File: config.mk
export PLATFORM = ihp-sg13g2
export DESIGN_NAME = mips_fetch_unit_flat
export DESIGN_NICKNAME = d
export VERILOG_FILES = /design/src/rtl/mips_fetch_unit_if.sv /design/src/rtl/mips_fetch_unit.sv /design/src/flat_wrapper.sv
export SDC_FILE = /design/constraint.sdc
export NUM_CORES = 1
export LEC_CHECK = 0
export BUFFER_PORTS_ARGS = -buffer_cell sg13g2_buf_2
export CORE_ASPECT_RATIO = 0.9
export CORE_MARGIN = 22
export CORE_UTILIZATION = 26
export CTS_CLUSTER_SIZE = 4
export DETAILED_ROUTE_END_ITERATION = 12
export SLEW_MARGIN = 25
export SYNTH_ARGS = -nofsm -noshare
export SYNTH_HDL_FRONTEND = slang
export SYNTH_SLANG_ARGS = --single-unit
File: constraint.sdc
create_clock -name clk -period 8.39 [get_ports clk]
set_clock_uncertainty 0.15 [all_clocks]
set_input_delay 2.517 -clock clk [delete_from_list [all_inputs] [get_ports clk]]
set_output_delay 2.517 -clock clk [all_outputs]
set_load 0.1 [all_outputs]
File: src/rtl/mips_fetch_unit_if.sv
// Instruction-memory bus between mips_fetch_unit (master) and the memory (slave).
// Requests are accepted on im_req & im_gnt; data returns in grant order on im_rvalid.
interface mips_fetch_unit_if #(parameter int AW = 16);
  logic          im_req;
  logic [AW-1:0] im_addr;
  logic          im_gnt;
  logic          im_rvalid;
  logic [31:0]   im_rdata;

  modport master (output im_req, im_addr, input im_gnt, im_rvalid, im_rdata);
  modport slave  (input im_req, im_addr, output im_gnt, im_rvalid, im_rdata);
endinterface

File: src/rtl/mips_fetch_unit.sv
// Instruction fetch stage feeding mips_single_cycle.
// Prefetches sequential words into a tagged FIFO. Any PC discontinuity flushes
// the FIFO and restarts fetch at the new PC, draining in-flight reads first.
// Optional macro FETCH_BYPASS_EN: forward im_rdata straight to the core when the
// returning word is the FIFO head and matches PC.
module mips_fetch_unit #(
  parameter int DEPTH = 4,
  parameter int AW    = 16
) (
  input  logic             clk,
  input  logic             asyn_rst,
  input  logic [31:0]      PC,
  input  logic             fetch_ack,
  output logic [31:0]      instruction,
  output logic             instr_valid,
  output logic             stall,
  mips_fetch_unit_if.master bus
);
  localparam int PW = $clog2(DEPTH);

  typedef enum logic [1:0] {IDLE, RUN, DRAIN} state_t;

  state_t          r_state, w_state_nxt;
  logic [AW-1:0]   r_fetch_ptr, w_fetch_ptr_nxt;
  logic [PW-1:0]   r_rd_ptr, r_wr_ptr;
  logic [PW:0]     r_count, r_pend;
  logic [DEPTH-1:0] r_full;
  logic [AW-1:0]   r_tag  [DEPTH];
  logic [31:0]     r_data [DEPTH];
  logic            err_sticky;

  logic [AW-1:0]   w_pc_word;
  logic            w_empty, w_fifo_full, w_tag_match, w_head_full;
  logic            w_redirect, w_hit_buf, w_hit_byp, w_hit, w_pop;
  logic            w_req, w_gnt, w_fill, w_fill_wr;
  logic [PW-1:0]   w_fill_idx;
  logic [PW:0]     w_pend_fill;
  logic            w_unused;

  assign w_pc_word   = PC[AW+1:2];
  assign w_unused    = ^{PC[31:AW+2], PC[1:0]};
  assign w_empty     = (r_count == '0);
  assign w_fifo_full = (r_count == (PW+1)'(DEPTH));
  assign w_tag_match = ~w_empty && (r_tag[r_rd_ptr] == w_pc_word);
  assign w_head_full = r_full[r_rd_ptr];

  // Filled entries are always the oldest ones, so the next slot to fill sits
  // (count - pend) entries past the head.
  assign w_fill_idx  = r_rd_ptr + PW'(r_count - r_pend);
  assign w_fill      = bus.im_rvalid && (r_state == RUN) && (r_pend != '0);
  // Outstanding reads after this cycle's return; a redirect drains exactly these.
  assign w_pend_fill = r_pend - (PW+1)'(w_fill);

  assign w_redirect  = (r_state == RUN) &&
                       (w_empty ? (r_fetch_ptr != w_pc_word) : ~w_tag_match);
  assign w_hit_buf   = (r_state == RUN) && w_tag_match && w_head_full;
`ifdef FETCH_BYPASS_EN
  // A non-full head is necessarily the oldest pending entry, so this return is its data.
  assign w_hit_byp   = (r_state == RUN) && w_tag_match && ~w_head_full && bus.im_rvalid;
`else
  assign w_hit_byp   = 1'b0;
`endif
  assign w_hit       = w_hit_buf | w_hit_byp;
  assign w_pop       = w_hit & fetch_ack;
  assign w_gnt       = w_req & bus.im_gnt;
  // A bypassed word popped in the same cycle never needs to land in the FIFO.
  assign w_fill_wr   = w_fill && ~(w_hit_byp && fetch_ack);

  assign instr_valid = w_hit;
  assign stall       = ~w_hit;
  assign instruction = w_hit_byp ? bus.im_rdata :
                       (w_hit_buf ? r_data[r_rd_ptr] : 32'h0);
  assign bus.im_req  = w_req;
  assign bus.im_addr = r_fetch_ptr;

  // FSM state and fetch pointer registers.
  always_ff @(posedge clk or posedge asyn_rst) begin
    if (asyn_rst) begin
      r_state     <= IDLE;
      r_fetch_ptr <= '0;
    end else begin
      r_state     <= w_state_nxt;
      r_fetch_ptr <= w_fetch_ptr_nxt;
    end
  end

  // Next state, fetch pointer and request generation.
  always_comb begin
    w_state_nxt     = r_state;
    w_fetch_ptr_nxt = r_fetch_ptr;
    w_req           = 1'b0;
    case (r_state)
      IDLE: begin
        w_state_nxt     = RUN;
        w_fetch_ptr_nxt = w_pc_word;
      end
      RUN: begin
        if (w_redirect) begin
          if (w_pend_fill == '0) w_fetch_ptr_nxt = w_pc_word;
          else                   w_state_nxt     = DRAIN;
        end else begin
          w_req = ~w_fifo_full;
          if (~w_fifo_full && bus.im_gnt) w_fetch_ptr_nxt = r_fetch_ptr + AW'(1);
        end
      end
      DRAIN: begin
        if (bus.im_rvalid && (r_pend == (PW+1)'(1))) begin
          w_state_nxt     = RUN;
          w_fetch_ptr_nxt = w_pc_word;
        end
      end
      default: w_state_nxt = IDLE;
    endcase
  end

  // FIFO occupancy, pointers, fill flags and outstanding-read count.
  always_ff @(posedge clk or posedge asyn_rst) begin
    if (asyn_rst) begin
      r_count  <= '0;
      r_pend   <= '0;
      r_rd_ptr <= '0;
      r_wr_ptr <= '0;
      r_full   <= '0;
    end else if (w_redirect) begin
      r_count  <= '0;
      r_rd_ptr <= '0;
      r_wr_ptr <= '0;
      r_full   <= '0;
      r_pend   <= w_pend_fill;
    end else if (r_state == DRAIN) begin
      if (bus.im_rvalid) r_pend <= r_pend - (PW+1)'(1);
    end else begin
      r_pend  <= r_pend + (PW+1)'(w_gnt) - (PW+1)'(w_fill);
      r_count <= r_count + (PW+1)'(w_gnt) - (PW+1)'(w_pop);
      if (w_pop) r_rd_ptr <= r_rd_ptr + PW'(1);
      if (w_gnt) begin
        r_wr_ptr         <= r_wr_ptr + PW'(1);
        r_full[r_wr_ptr] <= 1'b0;
      end
      if (w_fill_wr) r_full[w_fill_idx] <= 1'b1;
    end
  end

  // Entry payload: tag captured at grant, data at return.
  always_ff @(posedge clk) begin
    if (w_gnt)     r_tag[r_wr_ptr]    <= r_fetch_ptr;
    if (w_fill_wr) r_data[w_fill_idx] <= bus.im_rdata;
  end

  // Sticky flag for a read return with nothing outstanding.
  always_ff @(posedge clk or posedge asyn_rst) begin
    if (asyn_rst)
      err_sticky <= 1'b0;
    else if (bus.im_rvalid && (r_pend == '0) && (r_state != DRAIN))
      err_sticky <= 1'b1;
  end
endmodule

File: src/flat_wrapper.sv
// flat-port wrapper written by rule: the top's interface ports become plain ports
module mips_fetch_unit_flat 
#(
  parameter int DEPTH = 4,
  parameter int AW    = 16
)
  (clk, asyn_rst, PC, fetch_ack, instruction, instr_valid, stall, bus_im_req, bus_im_addr, bus_im_gnt, bus_im_rvalid, bus_im_rdata);
  mips_fetch_unit_if #(.AW(AW)) bus_i ();
  input  logic clk;
  input  logic asyn_rst;
  input  logic [31:0] PC;
  input  logic fetch_ack;
  output logic [31:0] instruction;
  output logic instr_valid;
  output logic stall;
  output wire logic [$bits(bus_i.im_req)-1:0] bus_im_req;
  output wire logic [$bits(bus_i.im_addr)-1:0] bus_im_addr;
  input wire logic [$bits(bus_i.im_gnt)-1:0] bus_im_gnt;
  input wire logic [$bits(bus_i.im_rvalid)-1:0] bus_im_rvalid;
  input wire logic [$bits(bus_i.im_rdata)-1:0] bus_im_rdata;
  assign bus_im_req = bus_i.im_req;
  assign bus_im_addr = bus_i.im_addr;
  assign bus_i.im_gnt = bus_im_gnt;
  assign bus_i.im_rvalid = bus_im_rvalid;
  assign bus_i.im_rdata = bus_im_rdata;
  mips_fetch_unit #(.DEPTH(DEPTH), .AW(AW)) u_core (.clk(clk), .asyn_rst(asyn_rst), .PC(PC), .fetch_ack(fetch_ack), .instruction(instruction), .instr_valid(instr_valid), .stall(stall), .bus(bus_i));
endmodule
== Yosys cells after proc, flatten, opt, wreduce, memory -nomap -nowiden ==
Memories as Yosys holds them, arrays and structs flattened.
Index checks and enable logic that the tools add are counted.
Cells by class
  bitwise gates (word level): 9
  magnitude comparators: 5
  muxes and demuxes: 40
  reduce and logical (&&, ||, !) cells: 21
  eq/ne operators: 13
  $add $sub $neg: 11
Operator list (number)
  $mux W16: 4
  $pmux W16 S3: 1
  $mux W32: 1
  $mux W4: 6
  $mux W2: 9
  $add A16 B1 Y16 const B: 1
  $eq A16 B16 Y1: 1
  $ne A16 B16 Y1: 1
  $mux W3: 5
  $logic_and A1 B1 Y1: 10
  $mux W1: 10
  $lt A2 B3 Y1 const B: 3
  $sub A3 B1 Y3: 3
  $add A3 B1 Y3: 2
  $logic_not A3 Y1: 2
  $ne A2 B1 Y1 const B: 3
  $ne A3 B2 Y1 const B: 2
  $pmux W2 S3: 1
  $reduce_bool A3 Y1: 2
  $add A2 B1 Y2 const B: 2
  $and A4 B4 Y4: 1
  $demux W1 S2: 2
  $ge A2 B1 Y1 const B: 2
  $not A1 Y1: 4
  18 further kinds: 21
Word-level totals
  register bits: 32
  memories kept: 2
  bits in writable memories: 192
  logic and storage cells: 108
  output and inout bits: 51
Memories
  u_core.r_data: words 4, bits a word 32, read ports 1, clocked after Yosys merged registers in 0, write ports 1, RTL line mips_fetch_unit.sv:29  | logic [31:0] r_data [DEPTH];
  u_core.r_tag: words 4, bits a word 16, read ports 1, clocked after Yosys merged registers in 0, write ports 1, RTL line mips_fetch_unit.sv:28  | logic [AW-1:0] r_tag [DEPTH];

== Depth between registers and ports, before layout ==
Gate-level depths: netlist (run 1).
  depth after elaboration: 16
  gate-level depth with buffers: 15
  mapped depth without buffers: 9

== Worst setup path before layout (run 1) ==
No wires, ideal clock.
  path kind: input port to output port
  start point: input PC[4]
  end point: output stall
  slack: 1.409 ns
  cell stages on the path: 10
  path buffers: 3
  data arrival time: 4.314 ns
  cells stage by stage: and2_1 > mux2_1 > or4_1 > nor4_2 > nand3_1 > buf_4 > nor2_1 > buf_1 > buf_1 > inv_1
On the way
  cells in the longest elaborated chain, start to end: 5
Ends and longest elaborated chain
  from (decl): RTL line flat_wrapper.sv:11  | input logic [31:0] PC;
  $eq A16 B16 Y1: RTL line mips_fetch_unit.sv:44  | assign w_tag_match = ~w_empty && (r_tag[r_rd_ptr] == w_pc_word);
  $logic_and A1 B1 Y1: RTL line mips_fetch_unit.sv:44
  $logic_and A1 B1 Y1 (2 in series): RTL line mips_fetch_unit.sv:56  | assign w_hit_buf = (r_state == RUN) && w_tag_match && w_head_full;
  net instr_valid: RTL line flat_wrapper.sv:14  | output logic instr_valid;
  $not A1 Y1: RTL line mips_fetch_unit.sv:70  | assign stall = ~w_hit;
  to (decl): RTL line flat_wrapper.sv:15  | output logic stall;
The timed path passes the listed nets, and every way through them passes these cells.

== Final worst setup path (run 1) ==
  start point: input PC[4]
  end point: output instruction[2]
On the way
  cells in the longest elaborated chain, start to end: 5
Ends and longest elaborated chain
  $eq A16 B16 Y1: RTL line mips_fetch_unit.sv:44
  $logic_and A1 B1 Y1: RTL line mips_fetch_unit.sv:44
  $logic_and A1 B1 Y1 (2 in series): RTL line mips_fetch_unit.sv:56
  $mux W32: RTL line mips_fetch_unit.sv:72  | (w_hit_buf ? r_data[r_rd_ptr] : 32'h0);
  to (decl): RTL line flat_wrapper.sv:13  | output logic [31:0] instruction;
Every way passes these cells.

==> results of run 1 <==
kinds of logic (layout without fill, tap and decap cells):
| kind of cell | count (synthesis) | in the layout | synth area share |
|---|---|---|---|
| buf+inv | 109 | 279 | 0.0493 |
| other cells | 1 | 192 | 0.000355 |
| flops | 224 | 224 | 0.537 |
| simple gates | 205 | 205 | 0.0902 |
| mux | 231 | 231 | 0.246 |
| compound gates | 99 | 99 | 0.0484 |
| xor+xnor | 40 | 40 | 0.0284 |
stage by stage:
stage	utilization	std cells	worst slack, ns
2_1_floorplan	-	1100	1.41
3_3_place_gp	0.288	1205	1.09
3_5_place_dp	0.288	1205	1.07
5_1_grt	0.326	1270	0.941
4_1_cts	0.326	1270	1.06
6_report	0.326	1270	1.17
layer usage:
layer	track usage	part of all wire
Metal2	0.119	0.52
Metal3	0.0833	0.46
Metal4	0	0.016
Metal5	0	0.00015
state kept, by name (all words and copies together), names as in the netlist:
signal and cells:
u_core.bus.im_addr 16, u_core.r_count 3, u_core.r_data 128, u_core.r_full 4
u_core.r_pend 3, u_core.r_rd_ptr 2, u_core.r_state 2, u_core.r_tag 64
u_core.r_wr_ptr 2
power by group:
part / internal [mW] / total (mW) / switching, mW
clock network: 1.12 / 1.55 / 0.426
registers: 1.94 / 2.09 / 0.146
logic: 0.368 / 0.772 / 0.403
worst max path at each step:
stage	start	to
final	PC[4]	instruction[2]
after global routing	PC[4]	instruction[6]
after CTS	PC[4]	instruction[2]
after detailed placement	PC[4]	instruction[2]
after global placement	PC[4]	instruction[2]
after floorplan	PC[4]	stall
final cells by class:
class / count / area share
inverters: 37 / 0.00813
tie cells: 192 / 0.0548
repair buffers: 177 / 0.0579
multi-input cells: 575 / 0.332
flip-flops and latches: 224 / 0.431
clock buffers: 65 / 0.116
worst register-to-register path: stages (launching register included):
cell and delay (ns):
dfrbpq_1 0.41, buf_1 0.31, buf_1 0.32, mux4_1 0.31, xnor2_1 0.08, nand2_1 0.14, nor4_2 0.16, nand3_1 0.10
buf_1 0.18, a21oi_2 0.22, buf_1 0.22, buf_1 0.22, buf_1 0.18, buf_1 0.18, buf_1 0.20, mux2_1 0.20
nor2_1 0.06, a21oi_1 0.04
cell usage in the layout, fill, tap and decap left out, types with 5 or more instances in the layout:
| master | instances |
|---|---|
| nor3_1 | 16 |
| xnor2_1 | 20 |
| mux2_1 | 189 |
| xor2_1 | 20 |
| a21oi_1 | 16 |
| and2_1 | 38 |
| inv_1 | 36 |
| nor2b_1 | 9 |
| buf_2 | 103 |
| mux4_1 | 42 |
| nand4_1 | 9 |
| or2_1 | 6 |
| tiehi | 192 |
| nand3_1 | 14 |
| a22oi_1 | 17 |
| nand2_1 | 47 |
| dfrbpq_1 | 224 |
| buf_16 | 65 |
| nor4_1 | 5 |
| nand3b_1 | 6 |
| nor2_1 | 28 |
| a21o_1 | 12 |
| buf_1 | 74 |
| nand2b_1 | 16 |
| o21ai_1 | 51 |
==> metrics.txt, run 1 <==
share of layout cells above drive strength 1 0.137; Metal4 Wirelength 649 um; Yosys top cell area share 0.537; Top Ports 120; worst skew pair latency around 0.28 ns; Tightest Pin Transition between 0.5 and 0.6 ns; input/output buffers 103; DR DRC count 0; Reg2Reg Setup Slack approximately 4.6 ns; Critical Path, Cell by Cell buf_2 > and2_1 > mux2_1 > or4_1 > nor4_2 > nand3_1 > buf_1 > nor2_1 > buf_1 > buf_1 > and2_1 > buf_2; final hold violations 0; fin crit share 0.861; sequential cell area 11000 um2; Post-Syn Area 20400 um2; post-CTS resize count 0; Fill cells 4944; slowest stage delay, CP 0.33 ns; via count about 7400; Tapcells 0; Max Fclk around 140 MHz; Hold Path End u_core.r_tag[3][11]$_DFFE_PP_; Pins Over Slew Limit 0; vias in the first global route slightly above 8000; first-pass GRT wire length between 60 and 70 mm; Area contributors post-synth dfrbpq_1 (54%), mux2_1 (17%), mux4_1 (7.8%); n_diodes 0; Final Critical Period between 7 and 8 ns; H-tree levels 3; Placed Area around 22000 um2; Arrival @ worst endpoint around 4.6 ns; Syn. warnings 1; synthesis-to-finish area growth 24.5%; Syn Area/Cell about 22 um2; max-fanout violation count 0; hold path depth 2; clk root buf buf_16; initial core utilization 0.262; Seq cells post-synth between 200 and 250; Final Instance Area roughly 25000 um2; Post-synth top cells dfrbpq_1 (224), mux2_1 (189), o21ai_1 (51), nand2_1 (47), mux4_1 (42); # Post-CTS Setup Buffers 0; CTS clk-pin slew, worst paths 0.02 ns; Nets about 1300; leading area contributor after synthesis dfrbpq_1; clk sinks approximately 220; clk buf depth 3; RR Endpoint u_core.bus.im_addr[7]$_DFFE_PP0P_; hold_buf cts 0; unrepaired setup endpoints after global routing false; Metal3 WL approximately 18 mm; Post-Syn Instances roughly 900; Antenna Nets Post-Route 0; slowest CP cell nor2_1; total power between 4 and 5 mW; critical path type in2out; Critical Path Start Type input port; CTS tree done; initial DRC count 329; pin count of the biggest net entering global routing 9; max-cap violation count 0; Crit path max-delay family simple AND/OR/NAND/NOR gates; vias per cell between 5 and 6; most used flip-flop cell after synthesis dfrbpq_1; Min Hold Slack roughly 0.13 ns; CP endpoint kind primary output; Register-to-Register Path Depth 17; final setup vio count 0; reg-to-reg startpoint u_core.r_rd_ptr[0]$_DFFE_PP0P_; CP required 5.72 ns; Lkg Pwr between 3000 and 4000 nW; WL/cell between 30 and 40 um; hold path start u_core.r_tag[3][11]$_DFFE_PP_; count leader, synth dfrbpq_1; number of antenna violations at the first check in global routing 0; VDD IR max 4.54 mV; TritonCTS Buffers 65; Pre-antenna DRT Iters 4; worst path bufs/invs 5; Pwr Density approximately 170 nW/um2; Max FO, Critical Path 8; GR Overflow Total 0; core footprint ~78000 um2; Yosys cell types 36; Seq/Total Area, Yosys 0.537; chip width around 340 um; gpl congestion 0.493; die height between 300 and 400 um; relative slew slack 0.768; DRT Wirelength around 40 mm; Total GRT Usage 0.0496; row count 70; outcome finished clean; area of the multi-input gates 8440 um2; Hold Crit Class reg2reg; crit-path most repeated cell buf_1; Crit path depth 12; die area roughly 110000 um2; WL Metal2 roughly 21 mm; setup tns final 0 ns; DP HPWL approximately 30 mm
(Power assumes the default switching activity.)
==> inputs of run 2 (changes only) <==
==> constraint.sdc (replaced) <==
create_clock -name clk -period 7.16 [get_ports clk]
set_clock_uncertainty 0.15 [all_clocks]
set_input_delay 2.148 -clock clk [delete_from_list [all_inputs] [get_ports clk]]
set_output_delay 2.148 -clock clk [all_outputs]
set_load 0.1 [all_outputs]
==> run 2 against run 1 <==
Effect of this change:
- final cell count rose by 0.16%
- clock power rose by 17%
- hold slack got worse by 0.0033 ns
- flip-flop and latch count unchanged
- first-iteration DRC count fell by 0.61%
- register-to-register slack worse by 1.3 ns
- worst setup slack worse by 0.45 ns
- via count up 0.52%
- critical path depth down 1
- routed wire length is 0.37% higher
- core utilization up 0.060 points
- largest power group unchanged
==> metrics.txt, run 2 (synthesis gave the netlist of run 1 again) <==
GR Overflow Total 0 (unchanged); WL Metal2 21.2 mm (+1.0%); CP required 4.86 ns (-0.86 ns); hold path depth 2 (unchanged); n_diodes 0 (unchanged); TritonCTS Buffers 65 (unchanged); Nets 1343 (+0.15%); Max Fclk between 150 and 200 MHz; final setup vio count 0 (unchanged); clk buf depth 3 (unchanged); Crit path max-delay family simple AND/OR/NAND/NOR gates; worst path bufs/invs 4 (-1); post-place setup slack 0.627 ns (-0.446 ns); Metal3 WL 18.5 mm (about the same); Crit path depth 11 (-1); Register-to-Register Path Depth 17 (unchanged); share of layout cells above drive strength 1 0.138 (+0.00136); chip width 339 um (unchanged); Antenna Nets Post-Route 0 (unchanged); setup tns final 0 ns (unchanged); final hold violations 0 (unchanged); CTS tree done; Metal4 Wirelength 577 um (-11%); Critical Path Start Type input port; Tightest Pin Transition 0.562 ns (-0.0189 ns); initial DRC count 327 (-0.61%); post-CTS resize count 0 (unchanged); Hold Crit Class reg2reg; clk sinks 224 (unchanged); Max FO, Critical Path 8 (unchanged); slowest stage delay, CP 0.47 ns (+0.14 ns); CTS clk-pin slew, worst paths 0.02 ns (about the same); first-pass GRT wire length 60.9 mm (+0.57%); H-tree levels 3 (unchanged); Cell Count, Final, Fillers Out 1272 (+0.16%); DRT Wirelength 40.2 mm (+0.37%); outcome finished clean; VDD IR max 2.20 mV (-51%); via count 7475 (+0.52%); number of antenna violations at the first check in global routing 0 (unchanged); vias per cell 5.88 (+0.37%); Arrival @ worst endpoint 4.15 ns (-0.41 ns); synthesis-to-finish area growth 24.7%; vias in the first global route 8285 (+1.9%); most frequent cells in the layout dfrbpq_1 (224), tiehi (192), mux2_1 (189), buf_2 (103), buf_1 (74); hold_buf cts 0 (unchanged); die height 310 um (unchanged); worst skew pair latency 0.28 ns (about the same); Pre-antenna DRT Iters 4 (unchanged); Top Ports 120 (unchanged); number of flip-flops in the largest register 128 (unchanged); relative slew slack 0.776 (+0.00753); input/output buffers 103 (unchanged); critical path type in2out; Tapcells 0 (unchanged); most common cell after layout, fill and taps aside dfrbpq_1; Pins Over Slew Limit 0 (unchanged); Total GRT Usage 0.0500 (+0.000347); # Post-CTS Setup Buffers 0 (unchanged); max-cap violation count 0 (unchanged); CP endpoint kind primary output; slowest CP cell nor2_1; Final Critical Period 6.45 ns; core footprint 78100 um2 (unchanged); Pwr Density 203 nW/um2 (+17%); register bank with the most flops u_core.r_data; DR DRC count 0 (unchanged); worst setup margin 0.713 ns (-0.452 ns); Final Core Density 0.326 (+0.000604); max-fanout violation count 0 (unchanged); pin count of the biggest net entering global routing 9 (unchanged); Lkg Pwr 3470 nW (about the same); Min Hold Slack 0.128 ns (-0.00335 ns); die area 105000 um2 (unchanged); DP HPWL 30.2 mm (-0.65%); row count 70 (unchanged); fin crit share 0.900; initial core utilization 0.262 (unchanged); Fill cells 4936 (-0.16%); WL/cell 31.6 um (+0.21%); Inst Count DP 1207 (+0.17%); gpl congestion 0.493 (about the same); unrepaired setup endpoints after global routing false; Critical Path, Cell by Cell buf_2 > and2_1 > mux2_1 > or4_1 > nor4_2 > nand3_1 > nor2_1 > buf_8 > buf_1 > and2_1 > buf_2; clk root buf buf_16
-- run 2: cell count changes in the layout (fill, tap and decap cells not counted) --
cell and delta:
buf_8 +2
-- run 2: final cells by class --
class                      count  area, um2  area share
sequential                   224      11000       0.431
multi-input combinational    575       8440       0.331
clock buffer                  65       2950       0.116
timing repair buffer         179       1520      0.0596
tie                          192       1390      0.0547
inverter                      37        207     0.00812
-- run 2: stage by stage --
| stage | total power, mW | cell area [um2] |
|---|---|---|
| after global routing | 5.36 | 25500 |
| final | 5.17 | 25500 |
| after global placement | 3.35 | 22500 |
| after CTS | 5.20 | 25500 |
| after detailed placement | 3.37 | 22500 |
| after floorplan | 3.13 | 21800 |
-- run 2: path summary, 6_finish.rpt --
| path | startpoint | to | slack (ns) |
|---|---|---|---|
| worst max-delay path | PC[4] | instruction[29] | 0.71 |
| worst min-delay path | u_core.r_tag[3][11]$_DFFE_PP_ | u_core.r_tag[3][11]$_DFFE_PP_ | 0.13 |
| worst max register to register | u_core.r_rd_ptr[0]$_DFFE_PP0P_ | u_core.bus.im_addr[6]$_DFFE_PP0P_ | 3.30 |
| worst min register to register | u_core.r_tag[3][11]$_DFFE_PP_ | u_core.r_tag[3][11]$_DFFE_PP_ | 0.13 |
| max in group asynchronous | asyn_rst | u_core.r_count[1]$_DFFE_PP0P_ | 4.14 |
| min in group asynchronous | asyn_rst | u_core.bus.im_addr[7]$_DFFE_PP0P_ | 2.05 |
-- run 2: report_power, final --
part | total [mW] | switching, mW | internal, mW
sequential | 2.45 | 0.173 | 2.27
clock | 1.81 | 0.496 | 1.31
combinational | 0.909 | 0.477 | 0.432
total | 5.17 | 1.15 | 4.02
-- run 2: metal layers --
layer   share of wire  track usage  vias to the layer above
Metal1              -            -                     3992
Metal4          0.014     0.000160                        0
Metal3           0.46       0.0849                       79
Metal2           0.53        0.118                     3404
Metal5              0            0                        -
-- run 2: worst min-delay path: stages, from the launching register on --
cell      delay [ns]
dfrbpq_1        0.17
nand2_1         0.03
o21ai_1         0.04
==> inputs of run 3 (changes only) <==
==> constraint.sdc (replaced) <==
create_clock -name clk -period 6.2 [get_ports clk]
set_clock_uncertainty 0.15 [all_clocks]
set_input_delay 1.86 -clock clk [delete_from_list [all_inputs] [get_ports clk]]
set_output_delay 1.86 -clock clk [all_outputs]
set_load 0.1 [all_outputs]
==> run 3 against run 2 <==
Effect of this change:
- total power is 16% higher
- sequential share of layout area is 0.43 points lower
- first-iteration DRC count is 13% lower
- non-clock buffer count stayed put
- die area stayed put
- final cell count stayed put
- via count is 0.74% higher
- register-to-register slack worse by 0.77 ns
- flip-flop and latch count stayed put
- critical endpoint is now instruction[21]
- highest routed layer unchanged
==> metrics.txt, run 3 (synthesis gave the netlist of run 1 again) <==
outcome finished clean; number of antenna violations at the first check in global routing 0 (unchanged); die height 310 um (unchanged); clk sinks 224 (unchanged); Max FO, Critical Path 8 (unchanged); Max Fclk roughly 180 MHz; Final Critical Period around 5.5 ns; CTS clk-pin slew, worst paths 0.02 ns (about the same); final hold violations 0 (unchanged); clk buf depth 3 (unchanged); worst skew pair latency 0.28 ns (about the same); CP endpoint kind primary output; via count 7530 (+0.74%); vias per cell 5.92 (+0.74%); relative slew slack 0.728 (-0.0474); n_diodes 0 (unchanged); input/output buffers 103 (unchanged); DR DRC count 0 (unchanged); Pwr Density 232 nW/um2 (+14%); Lkg Pwr 3460 nW (-0.20%); register bank with the most flops u_core.r_data; fin crit share 0.891; Fill cells 4914 (-0.45%); unrepaired setup endpoints after global routing false; VDD IR max 5.17 mV (+130%); CP required 4.19 ns (-0.67 ns); Hold Crit Class reg2reg; Antenna Nets Post-Route 0 (unchanged); row count 70 (unchanged); die area 105000 um2 (unchanged); chip width 339 um (unchanged); most frequent cells in the layout dfrbpq_1 (224), tiehi (192), mux2_1 (189), buf_2 (96), buf_1 (75); Top Ports 120 (unchanged); hold_buf cts 0 (unchanged); synthesis-to-finish area growth 26.0%; Tapcells 0 (unchanged); Pins Over Slew Limit 0 (unchanged); total power 5.97 mW (+16%); TritonCTS Buffers 65 (unchanged); max-cap violation count 0 (unchanged); final setup vio count 0 (unchanged); vias in the first global route 8244 (-0.49%); critical path type in2out; Critical Path Start Type input port; most common cell after layout, fill and taps aside dfrbpq_1; Total GRT Usage 0.0499 (-0.000107); WL/cell 31.9 um (+0.79%); initial core utilization 0.262 (unchanged); sequential cell area 11000 um2 (unchanged); reg-to-reg startpoint u_core.r_rd_ptr[0]$_DFFE_PP0P_; hold path start u_core.r_tag[2][15]$_DFFE_PP_; DP HPWL 30.3 mm (+0.52%); CTS tree done; area of the multi-input gates 8440 um2 (unchanged); pin count of the biggest net entering global routing 9 (unchanged); Arrival @ worst endpoint 3.51 ns (-0.64 ns); clk root buf buf_16; max-fanout violation count 0 (unchanged); post-CTS resize count 0 (unchanged); number of flip-flops in the largest register 128 (unchanged); H-tree levels 3 (unchanged); gpl congestion 0.494 (+0.12%); core footprint 78100 um2 (unchanged); first-pass GRT wire length 61.0 mm (about the same); setup tns final 0 ns (unchanged); Nets 1343 (unchanged); GR Overflow Total 0 (unchanged); Pre-antenna DRT Iters 4 (unchanged); Worst setup startpoint PC[4]; DRT Wirelength 40.5 mm (+0.79%); Tightest Pin Transition 0.681 ns (+0.119 ns); share of layout cells above drive strength 1 0.138 (-0.000786); initial DRC count 283 (-13%); Reg2Reg Setup Slack 2.53 ns (-0.77 ns); # Post-CTS Setup Buffers 0 (unchanged)
==> run 3: cell count changes in the layout (fill, tap and decap cells not counted) <==
cell	previous run	this run
buf_16	65	73
buf_2	103	96
buf_8	2	0
buf_1	74	75
==> run 3: per-layer routing <==
metal,share of wire,routed length (um),track usage,vias to the layer above
Metal1,-,-,-,3982
Metal3,0.46,18700,0.0822,59
Metal5,0,0,0,-
Metal4,0.0067,273,0,0
Metal2,0.53,21600,0.121,3489
==> run 3: cell type report <==
cell class,count,share of cell area
Timing Repair Buffer,179,0.0691
Clock buffer,65,0.115
Tie cell,192,0.0541
Inverter,37,0.00803
Sequential cell,224,0.426
Multi-Input combinational cell,575,0.328
==> run 3: final timing paths <==
| path | to | depth (start not counted) |
|---|---|---|
| max in group asynchronous | u_core.r_count[2]$_DFFE_PP0P_ | 4 |
| max reg2reg | u_core.bus.im_addr[7]$_DFFE_PP0P_ | 17 |
| max | instruction[21] | 11 |
| min reg2reg | u_core.r_tag[2][15]$_DFFE_PP_ | 2 |
| min in group asynchronous | u_core.r_full[1]$_DFFE_PP0P_ | 2 |
| min | u_core.r_tag[2][15]$_DFFE_PP_ | 2 |
==> run 3: per-stage QoR <==
stage	cell area [um2]	hold WS, ns	worst slack [ns]	utilization	cells
finish	25700	0.134	0.677	0.330	1272
global route	25700	0.144	0.469	0.330	1272
CTS	25700	0.133	0.613	0.330	1272
detailed placement	22800	0.127	0.615	0.292	1207
global placement	22800	0.121	0.638	0.292	1207
floorplan	21800	0.112	0.533	-	1100
==> run 3: critical path, stage by stage <==
cell     delay [ns]
buf_2          0.08
and2_1         0.08
mux2_1         0.14
or4_1          0.22
nor4_2         0.13
nand3_1        0.17
nor2_1         0.09
buf_2          0.20
buf_1          0.19
and2_1         0.12
buf_2          0.22
==> run 3: power by group <==
part           internal, mW  switching (mW)
clock network          1.52           0.576
logic                 0.499           0.552
registers              2.63           0.201
